File: config.mk
export PLATFORM = ihp-sg13g2
export DESIGN_NAME = display_hdmi_rgb_to_yuv_cfg
export DESIGN_NICKNAME = d
export VERILOG_FILES = /design/src/rtl/display_hdmi_yuv_pkg.sv /design/src/rtl/display_hdmi_csc_mac.sv /design/src/rtl/display_hdmi_rgb_to_yuv_cfg.sv
export SDC_FILE = /design/constraint.sdc
export NUM_CORES = 1
export LEC_CHECK = 0
export CAP_MARGIN = 15
export CORE_MARGIN = 22
export CORE_UTILIZATION = 40
export DETAILED_ROUTE_END_ITERATION = 6
export DONT_BUFFER_PORTS = 1
export HOLD_SLACK_MARGIN = 0.08
export SLEW_MARGIN = 20
export SYNTH_ARGS = -nofsm -noshare
export SYNTH_HDL_FRONTEND = slang
export SYNTH_SLANG_ARGS = --single-unit
File: constraint.sdc
create_clock -name iHdmiClk -period 2.72 [get_ports iHdmiClk]
set_clock_uncertainty 0.2 [all_clocks]
set_input_delay 0.136 -clock iHdmiClk [delete_from_list [all_inputs] [get_ports iHdmiClk]]
set_output_delay 0.136 -clock iHdmiClk [all_outputs]
set_load 0.1 [all_outputs]
File: src/rtl/display_hdmi_yuv_pkg.sv
// Shared types and constants for the HDMI RGB-to-YCbCr path: coefficient tables,
// pipeline latency, and limited-range offset/clamp levels scaled to the component width.
package display_hdmi_yuv_pkg;

    localparam int unsigned LAT     = 6;
    localparam int unsigned MAC_LAT = 4;
    localparam int unsigned COEF_W  = 12;
    localparam int unsigned FRAC_W  = 10;

    typedef logic signed [COEF_W-1:0] coef_t;

    typedef enum logic {
        StdBt601 = 1'b0,
        StdBt709 = 1'b1
    } color_std_e;

    // Row-major: Y(R,G,B), Cb(R,G,B), Cr(R,G,B), scaled by 1024
    localparam coef_t COEF_BT601 [9] = '{
        12'sd263,  12'sd516,  12'sd100,
        -12'sd152, -12'sd298, 12'sd450,
        12'sd450,  -12'sd377, -12'sd73
    };

    localparam coef_t COEF_BT709 [9] = '{
        12'sd187,  12'sd629,  12'sd63,
        -12'sd103, -12'sd347, 12'sd450,
        12'sd450,  -12'sd409, -12'sd41
    };

    typedef struct packed {
        logic de;
        logic vs;
        logic hs;
        logic mode422;
    } sync_t;

    function automatic coef_t get_coef(color_std_e std, logic [3:0] idx);
        return (std == StdBt709) ? COEF_BT709[idx] : COEF_BT601[idx];
    endfunction

    function automatic int y_offset(int unsigned dw);
        return 16 << (dw - 8);
    endfunction

    function automatic int c_offset(int unsigned dw);
        return 128 << (dw - 8);
    endfunction

    function automatic int y_min(int unsigned dw);
        return 16 << (dw - 8);
    endfunction

    function automatic int y_max(int unsigned dw);
        return 235 << (dw - 8);
    endfunction

    function automatic int c_min(int unsigned dw);
        return 16 << (dw - 8);
    endfunction

    function automatic int c_max(int unsigned dw);
        return 240 << (dw - 8);
    endfunction

endpackage

File: src/rtl/display_hdmi_csc_mac.sv
// 3x3 colour matrix: input register, products, sums, then round/offset/clamp.
// Four register stages from RGB in to Y/Cb/Cr out.
module display_hdmi_csc_mac
    import display_hdmi_yuv_pkg::*;
#(
    parameter int unsigned DATA_W    = 8,
    parameter int unsigned COLOR_STD = 0
) (
    input  logic              iHdmiClk,
    input  logic              iRst_n,
    input  logic [DATA_W-1:0] ivRed,
    input  logic [DATA_W-1:0] ivGreen,
    input  logic [DATA_W-1:0] ivBlue,
    output logic [DATA_W-1:0] ovY,
    output logic [DATA_W-1:0] ovCb,
    output logic [DATA_W-1:0] ovCr
);

    localparam int unsigned AccW = DATA_W + 12;
    typedef logic signed [AccW-1:0] acc_t;

    localparam color_std_e Std   = (COLOR_STD == 1) ? StdBt709 : StdBt601;
    localparam acc_t       Round = acc_t'(1 << (FRAC_W - 1));
    localparam acc_t       YOff  = acc_t'(y_offset(DATA_W));
    localparam acc_t       COff  = acc_t'(c_offset(DATA_W));
    localparam acc_t       YLo   = acc_t'(y_min(DATA_W));
    localparam acc_t       YHi   = acc_t'(y_max(DATA_W));
    localparam acc_t       CLo   = acc_t'(c_min(DATA_W));
    localparam acc_t       CHi   = acc_t'(c_max(DATA_W));

    logic [DATA_W-1:0] comp_d [3];
    logic [DATA_W-1:0] comp_q [3];
    acc_t              prod_d [9];
    acc_t              prod_q [9];
    acc_t              sum_d  [3];
    acc_t              sum_q  [3];
    logic [DATA_W-1:0] res_d  [3];
    logic [DATA_W-1:0] res_q  [3];

    function automatic logic [DATA_W-1:0] round_clamp(acc_t s, acc_t off, acc_t lo, acc_t hi);
        acc_t v;
        v = (s >>> FRAC_W) + off;
        if (v < lo) v = lo;
        if (v > hi) v = hi;
        return DATA_W'(v);
    endfunction

    always_comb begin
        comp_d[0] = ivRed;
        comp_d[1] = ivGreen;
        comp_d[2] = ivBlue;
        // Components are unsigned, so zero-extend before the signed multiply
        for (int c = 0; c < 3; c++) begin
            for (int k = 0; k < 3; k++) begin
                prod_d[3*c+k] = acc_t'(get_coef(Std, 4'(3*c+k))) * acc_t'({1'b0, comp_q[k]});
            end
        end
        for (int c = 0; c < 3; c++) begin
            sum_d[c] = prod_q[3*c] + prod_q[3*c+1] + prod_q[3*c+2] + Round;
        end
        res_d[0] = round_clamp(sum_q[0], YOff, YLo, YHi);
        res_d[1] = round_clamp(sum_q[1], COff, CLo, CHi);
        res_d[2] = round_clamp(sum_q[2], COff, CLo, CHi);
    end

    always_ff @(posedge iHdmiClk) begin
        if (!iRst_n) begin
            for (int i = 0; i < 3; i++) begin
                comp_q[i] <= '0;
                sum_q[i]  <= '0;
                res_q[i]  <= '0;
            end
            for (int i = 0; i < 9; i++) begin
                prod_q[i] <= '0;
            end
        end else begin
            comp_q <= comp_d;
            prod_q <= prod_d;
            sum_q  <= sum_d;
            res_q  <= res_d;
        end
    end

    assign ovY  = res_q[0];
    assign ovCb = res_q[1];
    assign ovCr = res_q[2];

endmodule

File: src/rtl/display_hdmi_rgb_to_yuv_cfg.sv
// HDMI output colour converter: RGB to limited-range YCbCr 4:4:4 or 4:2:2, with
// timing delayed to match the six-stage data path, per-frame mode capture and frame count.
module display_hdmi_rgb_to_yuv_cfg
    import display_hdmi_yuv_pkg::*;
#(
    parameter int unsigned DATA_W           = 8,
    parameter int unsigned COLOR_STD        = 0,
    parameter bit          IN_SYNC_ACT_HIGH = 1'b1,
    parameter bit          OUT_SYNC_INV     = 1'b1,
    parameter bit          CHROMA_AVG       = 1'b1
) (
    input  logic                iHdmiClk,
    input  logic                iRst_n,
    input  logic                iMode422,
    input  logic [DATA_W-1:0]   ivRed,
    input  logic [DATA_W-1:0]   ivGreen,
    input  logic [DATA_W-1:0]   ivBlue,
    input  logic                iRgbDe,
    input  logic                iRgbVs,
    input  logic                iRgbHs,
    output logic                oYuvDe,
    output logic                oYuvVs,
    output logic                oYuvHs,
    output logic [3*DATA_W-1:0] ovYuvData,
    output logic                oMode422,
    output logic [15:0]         ov16FrameCnt,
    output logic                oOddLineErr
);

    localparam int unsigned S4 = MAC_LAT - 1;
    localparam int unsigned S5 = MAC_LAT;
    localparam int unsigned S6 = LAT - 1;

    localparam sync_t SyncRst = '{
        de: 1'b0, vs: ~IN_SYNC_ACT_HIGH, hs: ~IN_SYNC_ACT_HIGH, mode422: 1'b0
    };

    sync_t sync_d [LAT];
    sync_t sync_q [LAT];

    logic [DATA_W-1:0] mac_y, mac_cb, mac_cr;
    logic [DATA_W-1:0] y5_d, y5_q, cb5_d, cb5_q, cr5_d, cr5_q;
    logic              phase_d, phase_q;
    logic [DATA_W-1:0] cr_hold_d, cr_hold_q;
    logic [3*DATA_W-1:0] data_d, data_q;
    logic              odd_pend_d, odd_pend_q;
    logic              err_d, err_q;
    logic              mode_cap_d, mode_cap_q;
    logic [15:0]       frame_cnt_d, frame_cnt_q;

    logic              vs_lead;
    logic [DATA_W-1:0] cb_part, cr_part;
    logic [DATA_W:0]   cb_sum, cr_sum;

    display_hdmi_csc_mac #(
        .DATA_W    (DATA_W),
        .COLOR_STD (COLOR_STD)
    ) u_csc_mac (
        .iHdmiClk (iHdmiClk),
        .iRst_n   (iRst_n),
        .ivRed    (ivRed),
        .ivGreen  (ivGreen),
        .ivBlue   (ivBlue),
        .ovY      (mac_y),
        .ovCb     (mac_cb),
        .ovCr     (mac_cr)
    );

    // Timing pipeline; the mode bit travels with each pixel so a frame boundary
    // inside the pipeline never mixes formats.
    always_comb begin
        vs_lead    = (iRgbVs == IN_SYNC_ACT_HIGH) && (sync_q[0].vs != IN_SYNC_ACT_HIGH);
        mode_cap_d = vs_lead ? iMode422 : mode_cap_q;
        sync_d[0].de      = iRgbDe;
        sync_d[0].vs      = iRgbVs;
        sync_d[0].hs      = iRgbHs;
        sync_d[0].mode422 = mode_cap_d;
        for (int k = 1; k < LAT; k++) begin
            sync_d[k] = sync_q[k-1];
        end
    end

    // S5 holds the current pixel while its pair partner sits in the MAC output.
    always_comb begin
        y5_d    = mac_y;
        cb5_d   = mac_cb;
        cr5_d   = mac_cr;
        phase_d = sync_q[S4].de & sync_q[S5].de & ~phase_q;
    end

    always_comb begin
        data_d     = '0;
        cr_hold_d  = cr_hold_q;
        odd_pend_d = 1'b0;
        // A lone last pixel pairs with itself
        cb_part    = sync_q[S4].de ? mac_cb : cb5_q;
        cr_part    = sync_q[S4].de ? mac_cr : cr5_q;
        cb_sum     = {1'b0, cb5_q} + {1'b0, cb_part} + (DATA_W+1)'(1);
        cr_sum     = {1'b0, cr5_q} + {1'b0, cr_part} + (DATA_W+1)'(1);
        if (sync_q[S5].de) begin
            if (!sync_q[S5].mode422) begin
                data_d = {cr5_q, cb5_q, y5_q};
            end else if (!phase_q) begin
                if (CHROMA_AVG) begin
                    data_d    = {{DATA_W{1'b0}}, DATA_W'(cb_sum >> 1), y5_q};
                    cr_hold_d = DATA_W'(cr_sum >> 1);
                end else begin
                    data_d    = {{DATA_W{1'b0}}, cb5_q, y5_q};
                    cr_hold_d = cr5_q;
                end
                odd_pend_d = ~sync_q[S4].de;
            end else begin
                data_d = {{DATA_W{1'b0}}, cr_hold_q, y5_q};
            end
        end
        err_d       = odd_pend_q;
        frame_cnt_d = frame_cnt_q;
        if ((sync_q[S5].vs == IN_SYNC_ACT_HIGH) && (sync_q[S6].vs != IN_SYNC_ACT_HIGH)) begin
            frame_cnt_d = frame_cnt_q + 16'd1;
        end
    end

    always_ff @(posedge iHdmiClk) begin
        if (!iRst_n) begin
            for (int k = 0; k < LAT; k++) begin
                sync_q[k] <= SyncRst;
            end
            y5_q        <= '0;
            cb5_q       <= '0;
            cr5_q       <= '0;
            phase_q     <= 1'b0;
            cr_hold_q   <= '0;
            data_q      <= '0;
            odd_pend_q  <= 1'b0;
            err_q       <= 1'b0;
            mode_cap_q  <= 1'b0;
            frame_cnt_q <= '0;
        end else begin
            sync_q      <= sync_d;
            y5_q        <= y5_d;
            cb5_q       <= cb5_d;
            cr5_q       <= cr5_d;
            phase_q     <= phase_d;
            cr_hold_q   <= cr_hold_d;
            data_q      <= data_d;
            odd_pend_q  <= odd_pend_d;
            err_q       <= err_d;
            mode_cap_q  <= mode_cap_d;
            frame_cnt_q <= frame_cnt_d;
        end
    end

    assign oYuvDe       = sync_q[S6].de;
    assign oYuvVs       = sync_q[S6].vs ^ OUT_SYNC_INV;
    assign oYuvHs       = sync_q[S6].hs ^ OUT_SYNC_INV;
    assign ovYuvData    = data_q;
    assign oMode422     = sync_q[S6].mode422;
    assign ov16FrameCnt = frame_cnt_q;
    assign oOddLineErr  = err_q;

endmodule
Word level (Yosys, flattened, before mapping)
Cells that the tools add are included.

word-level totals
  flip-flop bits (word level) = 387
  bits of input ports = 30
  output and inout port bits = 45
  logic and storage cells = 120

operators by class
  add/sub/neg operators = 17
  multiply operators = 9
  order comparisons = 6
  muxes and demuxes = 10
  bitwise gates (word level) = 10
  reduce and logical (&&, ||, !) cells = 8

operators by type and width
  kind                                                                              count
  20-bit adder                                                                      6
  20-bit by 11-bit adder with 20-bit output, second input constant                  3
  20-bit by 9-bit greater-than comparator with 1-bit output, second input constant  3
  20-bit by 6-bit less-than comparator with 1-bit output, second input constant     3
  20-bit two-way mux                                                                3
  8-bit by 8-bit multiplier with 16-bit output, first input constant                3
  8-bit two-way mux                                                                 5
  24-bit two-way mux                                                                1
  10-bit by 9-bit adder with 11-bit output, second input constant                   2
  10-bit by 9-bit multiplier with 19-bit output, first input constant               1
  8-bit by 8-bit adder with 9-bit output                                            2
  9-bit by 1-bit adder with 9-bit output, second input constant                     2
  9-bit by 9-bit multiplier with 18-bit output, first input constant                1
  8-bit by 9-bit multiplier with 17-bit output, first input constant                1
  9-bit by 8-bit multiplier with 17-bit output, first input constant                1
  16-bit by 1-bit adder with 16-bit output, second input constant                   1
  16-bit two-way mux                                                                1
  6-bit by 9-bit multiplier with 15-bit output, first input constant                1
  5-bit by 8-bit multiplier with 13-bit output, first input constant                1
  10-bit by 6-bit adder with 11-bit output, second input constant                   1
  1-bit NOT                                                                         8
  2-bit OR reduction                                                                3
  4-bit OR reduction                                                                1
  3-bit AND reduction                                                               1
  3 further kinds                                                                   5

Longest topological paths before layout
Gate-level depths: netlist of the first run.

  word-level depth = 5
  depth in mapped cells = 18
  gate-level depth less buffers = 12

Cells and area by module
A second synthesis of the first run with hierarchy kept.

second synthesis, totals
  cell total of the unflattened synthesis = 3399
  area total of the unflattened synthesis = 44870.5 um^2

by module, submodules not included
  module                       times used  cells each  area each (um^2)  seq. area each (um^2)
  display_hdmi_csc_mac         1           2946        36702.1           10189.7
  display_hdmi_rgb_to_yuv_cfg  1           453         8168.4            4849.9

Least setup slack after synthesis of the first run
Ideal clock, no wire load.

  path type = flip-flop to flip-flop
  start = register u_csc_mac.comp_q[6] (netlist name)
  end = register u_csc_mac.prod_q[14] (netlist name)
  setup time = 125 ps
  arrival time = 2126 ps
  required time = 2395 ps
  path slack = 269 ps
  stages on the path, launching flop included = 19
  path buffers = 6
  clock period less this slack = 2451 ps
  cells stage by stage = dfrbpq_1 buf_4 or3_1 buf_2 a21o_1 and3_1 buf_1 or3_1 and4_1 nor4_1 buf_1 or2_2 a221oi_1 buf_4 or2_1 buf_4 a221oi_1 and3_1 nor3_2

on the way
  cells in the longest elaborated chain, start to end = 1

ends and longest elaborated chain
  element                                       RTL line                    RTL
  from (decl)                                   display_hdmi_csc_mac.sv:32  logic [DATA_W-1:0] comp_q [3];
  from (signal assigned)                        display_hdmi_csc_mac.sv:77  comp_q <= comp_d;
  8-bit by 9-bit multiplier with 17-bit output  display_hdmi_csc_mac.sv:55  prod_d[3*c+k] = acc_t'(get_coef(Std, 4'(3*c+k))) * acc_t'({1'b0, comp_q[k]});
  to (signal assigned)                          display_hdmi_csc_mac.sv:78  prod_q <= prod_d;
  to (decl)                                     display_hdmi_csc_mac.sv:34  acc_t prod_q [9];

No other way between the ends.
A chain may end at the register's enable or synchronous reset.

Worst setup path after layout of the first run
  start = register u_csc_mac.comp_q[3] (netlist name)
  end = register u_csc_mac.prod_q[14] (netlist name)

Same word-level chain as after synthesis.

==> results of run 1 <==
[worst reg2reg max path: stages (launching register included)]
cell and delay, ns:
dfrbpq_2 0.21, buf_2 0.12, xor2_1 0.19, nand3_1 0.15
buf_1 0.11, a21oi_2 0.09, o21ai_1 0.09, and4_1 0.14
nor4_2 0.19, buf_2 0.13, and2_1 0.09, a221oi_1 0.04
buf_2 0.11, or2_1 0.15, a221oi_1 0.24, and3_1 0.20
nor3_2 0.04
[power breakdown]
part | switching (mW) | internal, mW
clock network | 1.42 | 2.63
logic | 2.09 | 1.67
registers | 0.331 | 6.78
total | 3.84 | 11.1
[through the flow]
stage               cells  instance area [sq um]  TNS [ns]
floorplan            3681                  46500         0
global placement     3664                  46200         0
detailed placement   3664                  46200         0
CTS                  3822                  50200         0
global route         3867                  50700    -0.190
finish               3867                  50700         0
[timing repair]
action,CTS,global route
setup endpoints to repair,0,23
hold buffers,107,2
setup buffers,0,33
resized for setup,0,47
endpoints found under the hold margin,143,3
[metal layers]
metal / wire [microns] / part of all wire / GRT usage / vias to the layer above
Metal5: 34 / 0.00035 / 0 / -
Metal4: 4380 / 0.046 / 0.00214 / 8
Metal3: 42600 / 0.44 / 0.136 / 680
Metal2: 49100 / 0.51 / 0.211 / 10500
Metal1: - / - / - / 12100
[kinds of logic after synthesis]
group	Yosys count	share of synthesized area
simple gates	1352	0.254
compound gates	821	0.184
buf+inv	461	0.0778
xor+xnor	403	0.132
flops	307	0.339
mux	30	0.0123
other cells	1	0.000164
[path summary, 6_finish.rpt]
path,startpoint,to,slack [ns],cells past startpoint
setup / recovery,u_csc_mac.comp_q[3]$_SDFF_PN0_,u_csc_mac.prod_q[14]$_SDFF_PN0_,0.11,16
hold / removal,mode_cap_q$_SDFFE_PN0P_,sync_d[12]$_SDFF_PN0_,0.08,1
setup reg to reg,u_csc_mac.comp_q[3]$_SDFF_PN0_,u_csc_mac.prod_q[14]$_SDFF_PN0_,0.11,16
hold reg to reg,mode_cap_q$_SDFFE_PN0P_,sync_d[12]$_SDFF_PN0_,0.08,1
[state kept, by name, indices dropped and copies added, names as in the netlist, 2 cells and up]
signal            count
y5_q                  8
u_csc_mac.prod_q    131
cb5_q                 8
u_csc_mac.ovY         8
cr_hold_q             8
u_csc_mac.ovCb        8
ov16FrameCnt         16
sync_q                2
u_csc_mac.comp_q     24
sync_d               19
u_csc_mac.ovCr        8
u_csc_mac.sum_q      29
ovYuvData            24
cr5_q                 8
[cells in the mapped netlist (23+ instances only)]
cell / instances
o21ai_1: 335
or2_1: 40
buf_1: 299
dfrbpq_1: 307
nor3_1: 76
inv_1: 102
a22oi_1: 85
buf_2: 35
nand2b_1: 74
a221oi_1: 55
and2_1: 164
xor2_1: 92
and3_1: 23
nand2_1: 301
xnor2_1: 311
nor2b_1: 62
nor2_1: 442
a21o_1: 72
mux2_1: 30
a21oi_1: 274
nand3_1: 88
[cell type report]
type                       instances  area share
clock buffer                      49      0.0438
clock inverter                     2    0.000322
inverter                         105      0.0114
multi-input combinational       2606       0.511
sequential                       307       0.297
tie                              307      0.0439
timing repair buffer             491      0.0932
[cell usage in the layout, fill, tap and decap left out, types with 5 or more instances in the layout]
cell type	synthesis	final
dlygate4sd3_1	0	109
nand3_1	88	88
o21ai_1	335	335
dfrbpq_1	307	299
or3_1	11	11
nor2_1	442	440
buf_16	0	49
inv_1	102	103
a22oi_1	85	85
nor4_1	20	19
nor2b_1	62	58
and3_1	23	22
buf_2	35	45
mux2_1	30	30
xnor2_1	311	311
a21o_1	72	72
tiehi	1	307
nor2b_2	1	5
a21oi_1	274	270
or2_1	40	39
dfrbpq_2	0	8
nand2_1	301	299
nor3_1	76	74
nand3b_1	16	16
buf_4	15	6
buf_1	299	328
xor2_1	92	92
nand4_1	17	17
nand2b_1	74	72
and2_1	164	164
and4_1	12	12
a221oi_1	55	55
==> summary.md, run 1 <==
| Metric | Value |
|---|---|
| Mean post-synth cell area | `about 13 sq um` |
| Crit end category | `register` |
| Largest net degree at the start of global routing | `65` |
| Setup crit start kind | `register` |
| Max-slew violations | `0` |
| Ys flop type | `dfrbpq_1` |
| Area grow syn2layout | `14.5%` |
| VDD IR-drop max | `7.00 mV` |
| Yosys warnings | `1` |
| Wire per inst | `24.9 microns` |
| Post-Syn Area | `~44000 sq um` |
| Post-synthesis cell count | `3375` |
| Routability-driven placement congestion ratio | `about 0.52` |
| Die H | `377 microns` |
| CP Class | `register to register` |
| CTS Buf Count | `48` |
| Routed WL | `approximately 96000 microns` |
| Clk pin slew, worst setup/hold paths | `around 0.030 ns` |
| Register bit total from synthesis | `307` |
| Maxcap violations | `0` |
| Cell mode on critical path | `buf_2` |
| Tmin final | `between 2 and 3 ns` |
| Routed Antenna Nets | `0` |
| CTS root buffer | `buf_16` |
| Initial drt markers | `between 1000 and 1500` |
| Post-placement worst setup slack | `between 0.03 and 0.04 ns` |
| Maximum clock rate | `approximately 0.38 GHz` |
| Synth cell types | `36` |
| First-pass GRT wire length | `147000 microns` |
| Clock Sinks | `307` |
| CP Data Arrival Time | `2.56 ns` |
| Share of post-route cells with drive strength above 1 | `0.0359` |
| Fillers | `6716` |
| I/O Pins | `75` |
| Crit-path cells | `buf_2 > xor2_1 > nand3_1 > buf_1 > a21oi_2 > o21ai_1 > and4_1 > nor4_2 > buf_2 > and2_1 > a221oi_1 > buf_2 > or2_1 > a221oi_1 > and3_1 > nor3_2` |
| Leakage | `a little under 4000 nW` |
| Total track usage | `0.0852` |
| Tot Pwr | `14.9 mW` |
| Final nets | `3896` |
| Buffer and inverter count on the worst path | `4` |
| Worst-margin pin slew | `0.498 ns` |
| Pre-antenna DRT Iters | `4` |
| Register area share after synthesis | `0.339` |
| Slowest stage cell on the critical path | `a221oi_1` |
| Final WS setup | `~0.11 ns` |
| Pwr Density | `294 nW/um^2` |
| Worst hold margin | `0.0837 ns` |
| Max_slew headroom | `0.801` |
| Required @ worst endpoint | `2.67 ns` |
| Taps Inserted | `0` |
| Die Area | `approximately 140000 sq um` |
| Top cell type's share of synthesized area | `0.339` |
| Area of the multi-input gates | `25900 sq um` |
| Final period utilization | `0.961` |
| Post-layout util | `0.464` |
| Initial Util | `0.405` |
| Top post-synthesis cells by area | `dfrbpq_1 34%, xnor2_1 10%, nor2_1 7.2%` |
| Detailed Place HPWL | `around 73000 microns` |
| Status | `finished, final reports clean` |
| Core Region | `109000 sq um` |
| Family with the most delay on the worst path | `simple AND/OR/NAND/NOR gates` |
| Die Wd | `377 microns` |
| Global route total overflow | `0` |
| CTS tree | `done` |
| Dominant cell type by area after synthesis | `dfrbpq_1` |
| Skew-Pair Late Insertion Delay | `0.29 ns` |
| Max incr delay on CP | `approximately 0.24 ns` |
| Max-fanout violation count | `0` |
| Vias in the first global route | `approximately 22000` |
| Hold Crit Class | `register to register` |
| Rows | `87` |
| FF+latch area | `15100 sq um` |
| I/O Buffers | `0` |
| DR vias | `23300` |
| Initial antenna violation count | `0` |
| Finish-stage setup viols | `0` |
| H-tree depth | `3` |
| Via density | `6.02` |
| Remaining DRCs | `0` |
| Final-report hold violation count | `0` |
| Crit Path Max Fanout | `6` |
| CTS max path bufs | `3` |
| Antenna fix cells | `0` |
(Power assumes the default switching activity.)
==> run 2, diff against run 1 <==
Settings changed: CORE_UTILIZATION 40 to 35, SLEW_MARGIN 20 to 30.
==> run 2 against run 1 <==
Effect of this change:
- hold slack better by 0.0023 ns
- global-route usage decreased by 0.99 points
- maximum frequency is 3.1% higher
- worst setup slack improved by 0.078 ns
- non-clock buffer count shrank 3
- clock power about the same
- register-to-register slack better by 0.08 ns
- final cell count is essentially flat
- sequential share of layout area hardly changed
- core utilization shrank 5.8 points
- critical path depth is 1 lower
- highest routed layer unchanged
==> summary.md, run 2 (same netlist as run 1, synthesis figures left out) <==
| Metric | Value |
|---|---|
| Final period utilization | `0.932` |
| Clock Sinks | `about 310` |
| Most frequent cells in the layout | `440 x nor2_1, 335 x o21ai_1, 319 x buf_1, 311 x xnor2_1` |
| Via density | `5.97` |
| Maxcap violations | `0` |
| Global route total overflow | `0` |
| Finish-stage setup viols | `0` |
| Pwr Density | `295 nW/um^2` |
| Detailed Place HPWL | `73200 microns` |
| Remaining DRCs | `0` |
| Maximum clock rate | `0.394 GHz` |
| Routability-driven placement congestion ratio | `0.518` |
| H-tree depth | `3` |
| Die Area | `~160000 sq um` |
| Max-fanout violation count | `0` |
| Worst-margin pin slew | `0.487 ns` |
| Hold Crit Start | `u_csc_mac.sum_q[10]$_SDFF_PN0_` |
| Core Region | `about 130000 sq um` |
| CP startpoint | `u_csc_mac.comp_q[6]$_SDFF_PN0_` |
| I/O Pins | `75` |
| Initial antenna violation count | `0` |
| CP Class | `register to register` |
| CP Data Arrival Time | `2.49 ns` |
| Share of post-route cells with drive strength above 1 | `0.0295` |
| Required @ worst endpoint | `2.67 ns` |
| Total track usage | `0.0753` |
| VDD IR-drop max | `about 5.8 mV` |
| Antenna fix cells | `0` |
| RR Startpoint | `u_csc_mac.comp_q[6]$_SDFF_PN0_` |
| CTS max path bufs | `3` |
| Setup crit start kind | `register` |
| Die H | `400 microns` |
| Rows | `93` |
| Largest net degree at the start of global routing | `63` |
| Crit end category | `register` |
| Skew-Pair Late Insertion Delay | `approximately 0.29 ns` |
| RSZ-0062 raised after global routing | `true` |
| Hold Path Sink | `u_csc_mac.ovCr[0]$_SDFF_PP0_` |
| Tot Pwr | `14.9 mW` |
| Routed Antenna Nets | `0` |
| R2R setup slack | `0.18 ns` |
| Placed Area | `46300 sq um` |
| Placed insts | `approximately 3700` |
| Setup TNS | `0 ns` |
| Largest register by flop count | `u_csc_mac.prod_q` |
| Commonest non-fill, non-tap cell in the layout | `nor2_1` |
| Max incr delay on CP | `0.25 ns` |
| Vias in the first global route | `22200` |
| DR vias | `23100` |
| Crit Path Max Fanout | `7` |
| Slowest stage cell on the critical path | `dfrbpq_1` |
| First-pass GRT wire length | `145000 microns` |
| R2r endpoint | `u_csc_mac.prod_q[14]$_SDFF_PN0_` |
| Initial Util | `0.354` |
| Area grow syn2layout | `14.4%` |
| Max reg flops | `131` |
| Fillers | `7992` |
| Largest registers | `u_csc_mac.prod_q (131), u_csc_mac.sum_q (29)` |
| Hold path depth | `1` |
| Hold Crit Class | `register to register` |
| I/O Buffers | `0` |
| Tmin final | `around 2.5 ns` |
| Max-slew violations | `0` |
| Clk pin slew, worst setup/hold paths | `0.03 ns` |
| Post-Layout Cell Count | `~3900` |
| CTS Buf Count | `48` |
| CTS root buffer | `buf_16` |
| Initial drt markers | `about 1200` |
| Design area | `50700 sq um` |
| CTS tree | `done` |
| Routed WL | `~95000 microns` |
| Pre-antenna DRT Iters | `5` |
| Wire per inst | `24.5 microns` |
| R2R cell count | `15` |
| Final-report hold violation count | `0` |
| Taps Inserted | `0` |
| Die Wd | `~400 microns` |
| Max_slew headroom | `0.806` |
| Worst hold margin | `0.0861 ns` |
| Leakage | `between 4000 and 5000 nW` |
| Crit-path cells | `buf_2 > buf_2 > nand2b_1 > nand3_1 > nand3_1 > a21o_1 > and4_1 > nor4_2 > or2_2 > a221oi_1 > or2_1 > a221oi_1 > buf_1 > and3_1 > nor3_2` |
| Status | `finished, final reports clean` |
| Final nets | `about 3900` |
## run 2: changes by cell type in the layout (fill, tap and decap cells not counted), sizes merged
cell and change:
inv -1, dlygate4sd3 +10, buf -12
## run 2: critical path, delay by kind of cell, from the launching register on
family / cells / cell delay [ns]
simple gates: 9 / 1.10
buf+inv: 3 / 0.43
compound gates: 3 / 0.43
flops: 1 / 0.25
## run 2: per-layer routing
metal,wire [microns],track usage
Metal2,48400,0.185
Metal3,42200,0.122
Metal4,4080,0.000948
Metal5,78,0
## run 2: timing repair
action	CTS	global route
resized for setup	0	18
setup endpoints to repair	0	23
endpoints found under the hold margin	146	2
hold buffers	118	1
setup buffers	0	13
## run 2: per-stage QoR
stage / worst slack, ns / utilization
3_5_place_dp: 0.0290 / 0.370
4_1_cts: 0.00242 / 0.403
6_report: 0.184 / 0.405
3_3_place_gp: 0.0738 / 0.370
2_1_floorplan: 0.269 / -
5_1_grt: -0.0148 / 0.405
## run 2: layout make-up
cell class	instances	area [sq um]	area share
Timing Repair Buffer	488	4730	0.0933
Tie cell	307	2230	0.0440
Inverter	105	577	0.0114
Multi-Input combinational cell	2606	25800	0.510
Sequential cell	307	15000	0.297
Clock inverter	1	7.26	0.000143
Clock buffer	50	2250	0.0443
## run 2: where the power goes
group,internal (mW),switching [mW]
Combinational,1.68,2.11
Clock,2.65,1.40
Sequential,6.78,0.320
## run 2: worst max path at each step
stage                                                  to  slack, ns  cells after the start
after floorplan           u_csc_mac.prod_q[14]$_SDFF_PN0_       0.27                     18
after global placement    u_csc_mac.prod_q[14]$_SDFF_PN0_       0.07                     15
after detailed placement  u_csc_mac.prod_q[14]$_SDFF_PN0_       0.03                     15
after CTS                 u_csc_mac.prod_q[14]$_SDFF_PN0_      0.002                     15
after global routing      u_csc_mac.prod_q[14]$_SDFF_PN0_      -0.01                     14
final                     u_csc_mac.prod_q[14]$_SDFF_PN0_       0.18                     15
==> run 3, diff against run 2 <==
Settings changed: PLACE_DENSITY set to 0.58, SETUP_SLACK_MARGIN set to 0.4, SYNTH_HIERARCHICAL set to 1.
==> run 3 against run 2 <==
Effect of this change:
- register-to-register slack lost 0.09 ns
- hold slack got worse by 0.010 ns
- routed wire length rose by 12%
- clock power about the same
- worst setup slack got worse by 0.089 ns
- sequential power about the same
- critical path depth up 1
- total power increased by 2.5%
- critical path type unchanged
- largest cell class unchanged
==> summary.md, run 3 <==
| Metric | Value |
|---|---|
| Clock Sinks | `307` |
| VDD IR-drop max | `between 8 and 9 mV` |
| Slowest stage cell on the critical path | `xnor2_1` |
| Final period utilization | `0.965` |
| Initial Util | `0.353` |
| Vias in the first global route | `roughly 24000` |
| Routed WL | `106000 microns` |
| Setup crit start kind | `register` |
| Yosys warnings | `4` |
| Pwr Density | `282 nW/um^2` |
| CP Class | `register to register` |
| Taps Inserted | `0` |
| Synth cell types | `39` |
| Hold Crit Class | `register to register` |
| Area grow syn2layout | `20.9%` |
| Core Region | `127000 sq um` |
| Required @ worst endpoint | `2.68 ns` |
| Skew-Pair Late Insertion Delay | `between 0.2 and 0.3 ns` |
| Largest family of logic cells by synthesized area | `simple AND/OR/NAND/NOR gates` |
| Post-Syn Area | `44900 sq um` |
| DR vias | `25000` |
| Most common cell in the netlist | `nor2_1` |
| Rows | `94` |
| Post-placement worst setup slack | `~0.05 ns` |
| Largest registers | `u_csc_mac/prod_q (131), u_csc_mac/sum_q (29)` |
| Top post-synthesis cells by area | `dfrbpq_1 34%, xnor2_1 10%, nor2_1 7.1%` |
| Largest register by flop count | `u_csc_mac/prod_q` |
| Pre-antenna DRT Iters | `5` |
| Max-fanout violation count | `0` |
| Top cell type's share of synthesized area | `0.335` |
| Mean post-synth cell area | `13.2 sq um` |
| Remaining DRCs | `0` |
| Commonest non-fill, non-tap cell in the layout | `buf_1` |
| Xor and xnor area share after synthesis | `0.127` |
| I/O Buffers | `0` |
| Status | `finished, final reports clean` |
| Max incr delay on CP | `0.23 ns` |
| Final-report hold violation count | `0` |
| Antenna fix cells | `0` |
| Routability-driven placement congestion ratio | `0.506` |
| Ys flop type | `dfrbpq_1` |
| Initial antenna violation count | `1` |
| Max_slew headroom | `0.802` |
| Register area share after synthesis | `0.335` |
| Die Wd | `402 microns` |
| Max reg flops | `131` |
| Cell mode on critical path | `buf_2` |
| CTS Buf Count | `48` |
| Global route total overflow | `0` |
| Largest net degree at the start of global routing | `73` |
| Total track usage | `0.0829` |
| Crit-path cells | `buf_2 > buf_2 > nand2b_1 > mux2_2 > xnor2_1 > nor3_2 > nor4_2 > nand4_1 > buf_2 > a221oi_1 > nand2b_1 > a22oi_1 > buf_1 > nor2_2 > mux2_1 > mux2_1` |
| Finish-stage setup viols | `0` |
| Metal3 routed WL | `45000 microns` |
| Die H | `402 microns` |
| Maximum clock rate | `about 0.38 GHz` |
| Die Area | `162000 sq um` |
| Crit end category | `register` |
| Metal4 wire len | `6210 microns` |
| Most frequent cells in the layout | `490 x buf_1, 426 x nor2_1, 332 x o21ai_1, 312 x xnor2_1, 307 x tiehi` |
| Tmin final | `2.62 ns` |
| Clk pin slew, worst setup/hold paths | `0.03 ns` |
| H-tree depth | `3` |
| First-pass GRT wire length | `160000 microns` |
| Crit Path Max Fanout | `4` |
| Mux contribution to synthesized area | `0.0162` |
| Leakage | `around 4800 nW` |
| Worst hold margin | `roughly 0.076 ns` |
| I/O Pins | `75` |
| Detailed Place HPWL | `between 70000 and 80000 microns` |
| Placed Area | `47500 sq um` |
| Max-slew violations | `0` |
| Compound-Gate Fraction of Synth Area | `0.183` |
| Share of post-route cells with drive strength above 1 | `0.0882` |
| Synth top cells by count | `441 x nor2_1, 332 x o21ai_1, 312 x xnor2_1` |
| Design area | `54300 sq um` |
| RSZ-0062 raised after global routing | `true` |
| CTS max path bufs | `3` |
| Worst-margin pin slew | `between 0.4 and 0.5 ns` |
| Via density | `6.00` |
| Post-synthesis simple-gate area fraction | `0.264` |
| Final WS setup | `0.0958 ns` |
| Routed Metal2 length | `between 50000 and 60000 microns` |
| Initial drt markers | `1789` |
| CTS tree | `done` |
| Dominant cell type by area after synthesis | `dfrbpq_1` |
| Wire per inst | `25.5 microns` |
| Post-synthesis cell count | `roughly 3400` |
| CTS root buffer | `buf_16` |
| Final nets | `about 4200` |
| Fillers | `between 8000 and 9000` |
| CP Data Arrival Time | `2.59 ns` |
| Maxcap violations | `0` |
| Routed Antenna Nets | `0` |
| Register bit total from synthesis | `~300` |
[run 3: cells by family (layout without fill, tap and decap cells)]
group,count (synthesis),in the layout
xor gates and xnor gates,392,392
and+or+nand+nor,1404,1404
DFF,307,307
muxes,40,40
other,2,307
buffers and inverters,428,896
AOI/OAI and AO/OA,826,826
[run 3: what timing repair did]
item                                   CTS  global route
setup endpoints to repair               47            63
setup buffers                          123            88
gates resized for setup                150           144
cloned                                   0             0
pin swaps                               97           157
endpoints found under the hold margin  118             0
hold buffers                            98             0
[run 3: worst paths after layout]
kind | start | endpoint | slack (ns) | depth (start not counted)
worst max-delay path | u_csc_mac/comp_q[12]$_SDFF_PN0_ | u_csc_mac/prod_q[95]$_SDFF_PN0_ | 0.1 | 16
worst min-delay path | u_csc_mac/sum_q[11]$_SDFF_PN0_ | u_csc_mac/ovCr[1]$_SDFF_PP0_ | 0.08 | 1
worst max register to register | u_csc_mac/comp_q[12]$_SDFF_PN0_ | u_csc_mac/prod_q[95]$_SDFF_PN0_ | 0.1 | 16
worst min register to register | u_csc_mac/sum_q[11]$_SDFF_PN0_ | u_csc_mac/ovCr[1]$_SDFF_PP0_ | 0.08 | 1
[run 3: worst max-delay path: cells and delay by family (launching register included)]
| family | cells | cell delay, ns |
|---|---|---|
| buf+inv | 4 | 0.38 |
| mux | 3 | 0.49 |
| xor+xnor | 1 | 0.23 |
| flops | 1 | 0.20 |
| compound gates | 2 | 0.31 |
| simple gates | 6 | 0.69 |
[run 3: layer usage]
metal   vias up  global-route usage  part of all wire
Metal5        -                   0           0.00022
Metal4        8             0.00359             0.058
Metal3      867               0.127              0.42
Metal2    11300               0.210              0.52
Metal1    12800                   -                 -
[run 3: power breakdown]
part	switching [mW]	internal [mW]
clock network	1.40	2.63
registers	0.329	6.78
logic	2.31	1.87
total	4.04	11.3
[run 3: area by class of cell]
cell class	count	area, sq um	share of cell area
Tie cell	307	2230	0.0411
Timing Repair Buffer	742	7120	0.131
Multi-Input combinational cell	2662	27000	0.498
Clock buffer	49	2220	0.0410
Inverter	103	581	0.0107
Clock inverter	2	16.3	0.000301
Sequential cell	307	15100	0.278
[run 3: metrics by stage]
| step | cells | setup TNS, ns | total power [mW] | utilization |
|---|---|---|---|---|
| after floorplan | 3704 | 0 | 10.0 | - |
| after global placement | 3798 | 0 | 10.8 | 0.374 |
| after detailed placement | 3798 | 0 | 10.8 | 0.374 |
| after CTS | 4070 | 0 | 15.2 | 0.416 |
| after global routing | 4172 | -0.226 | 16.1 | 0.427 |
| final | 4172 | 0 | 15.3 | 0.427 |
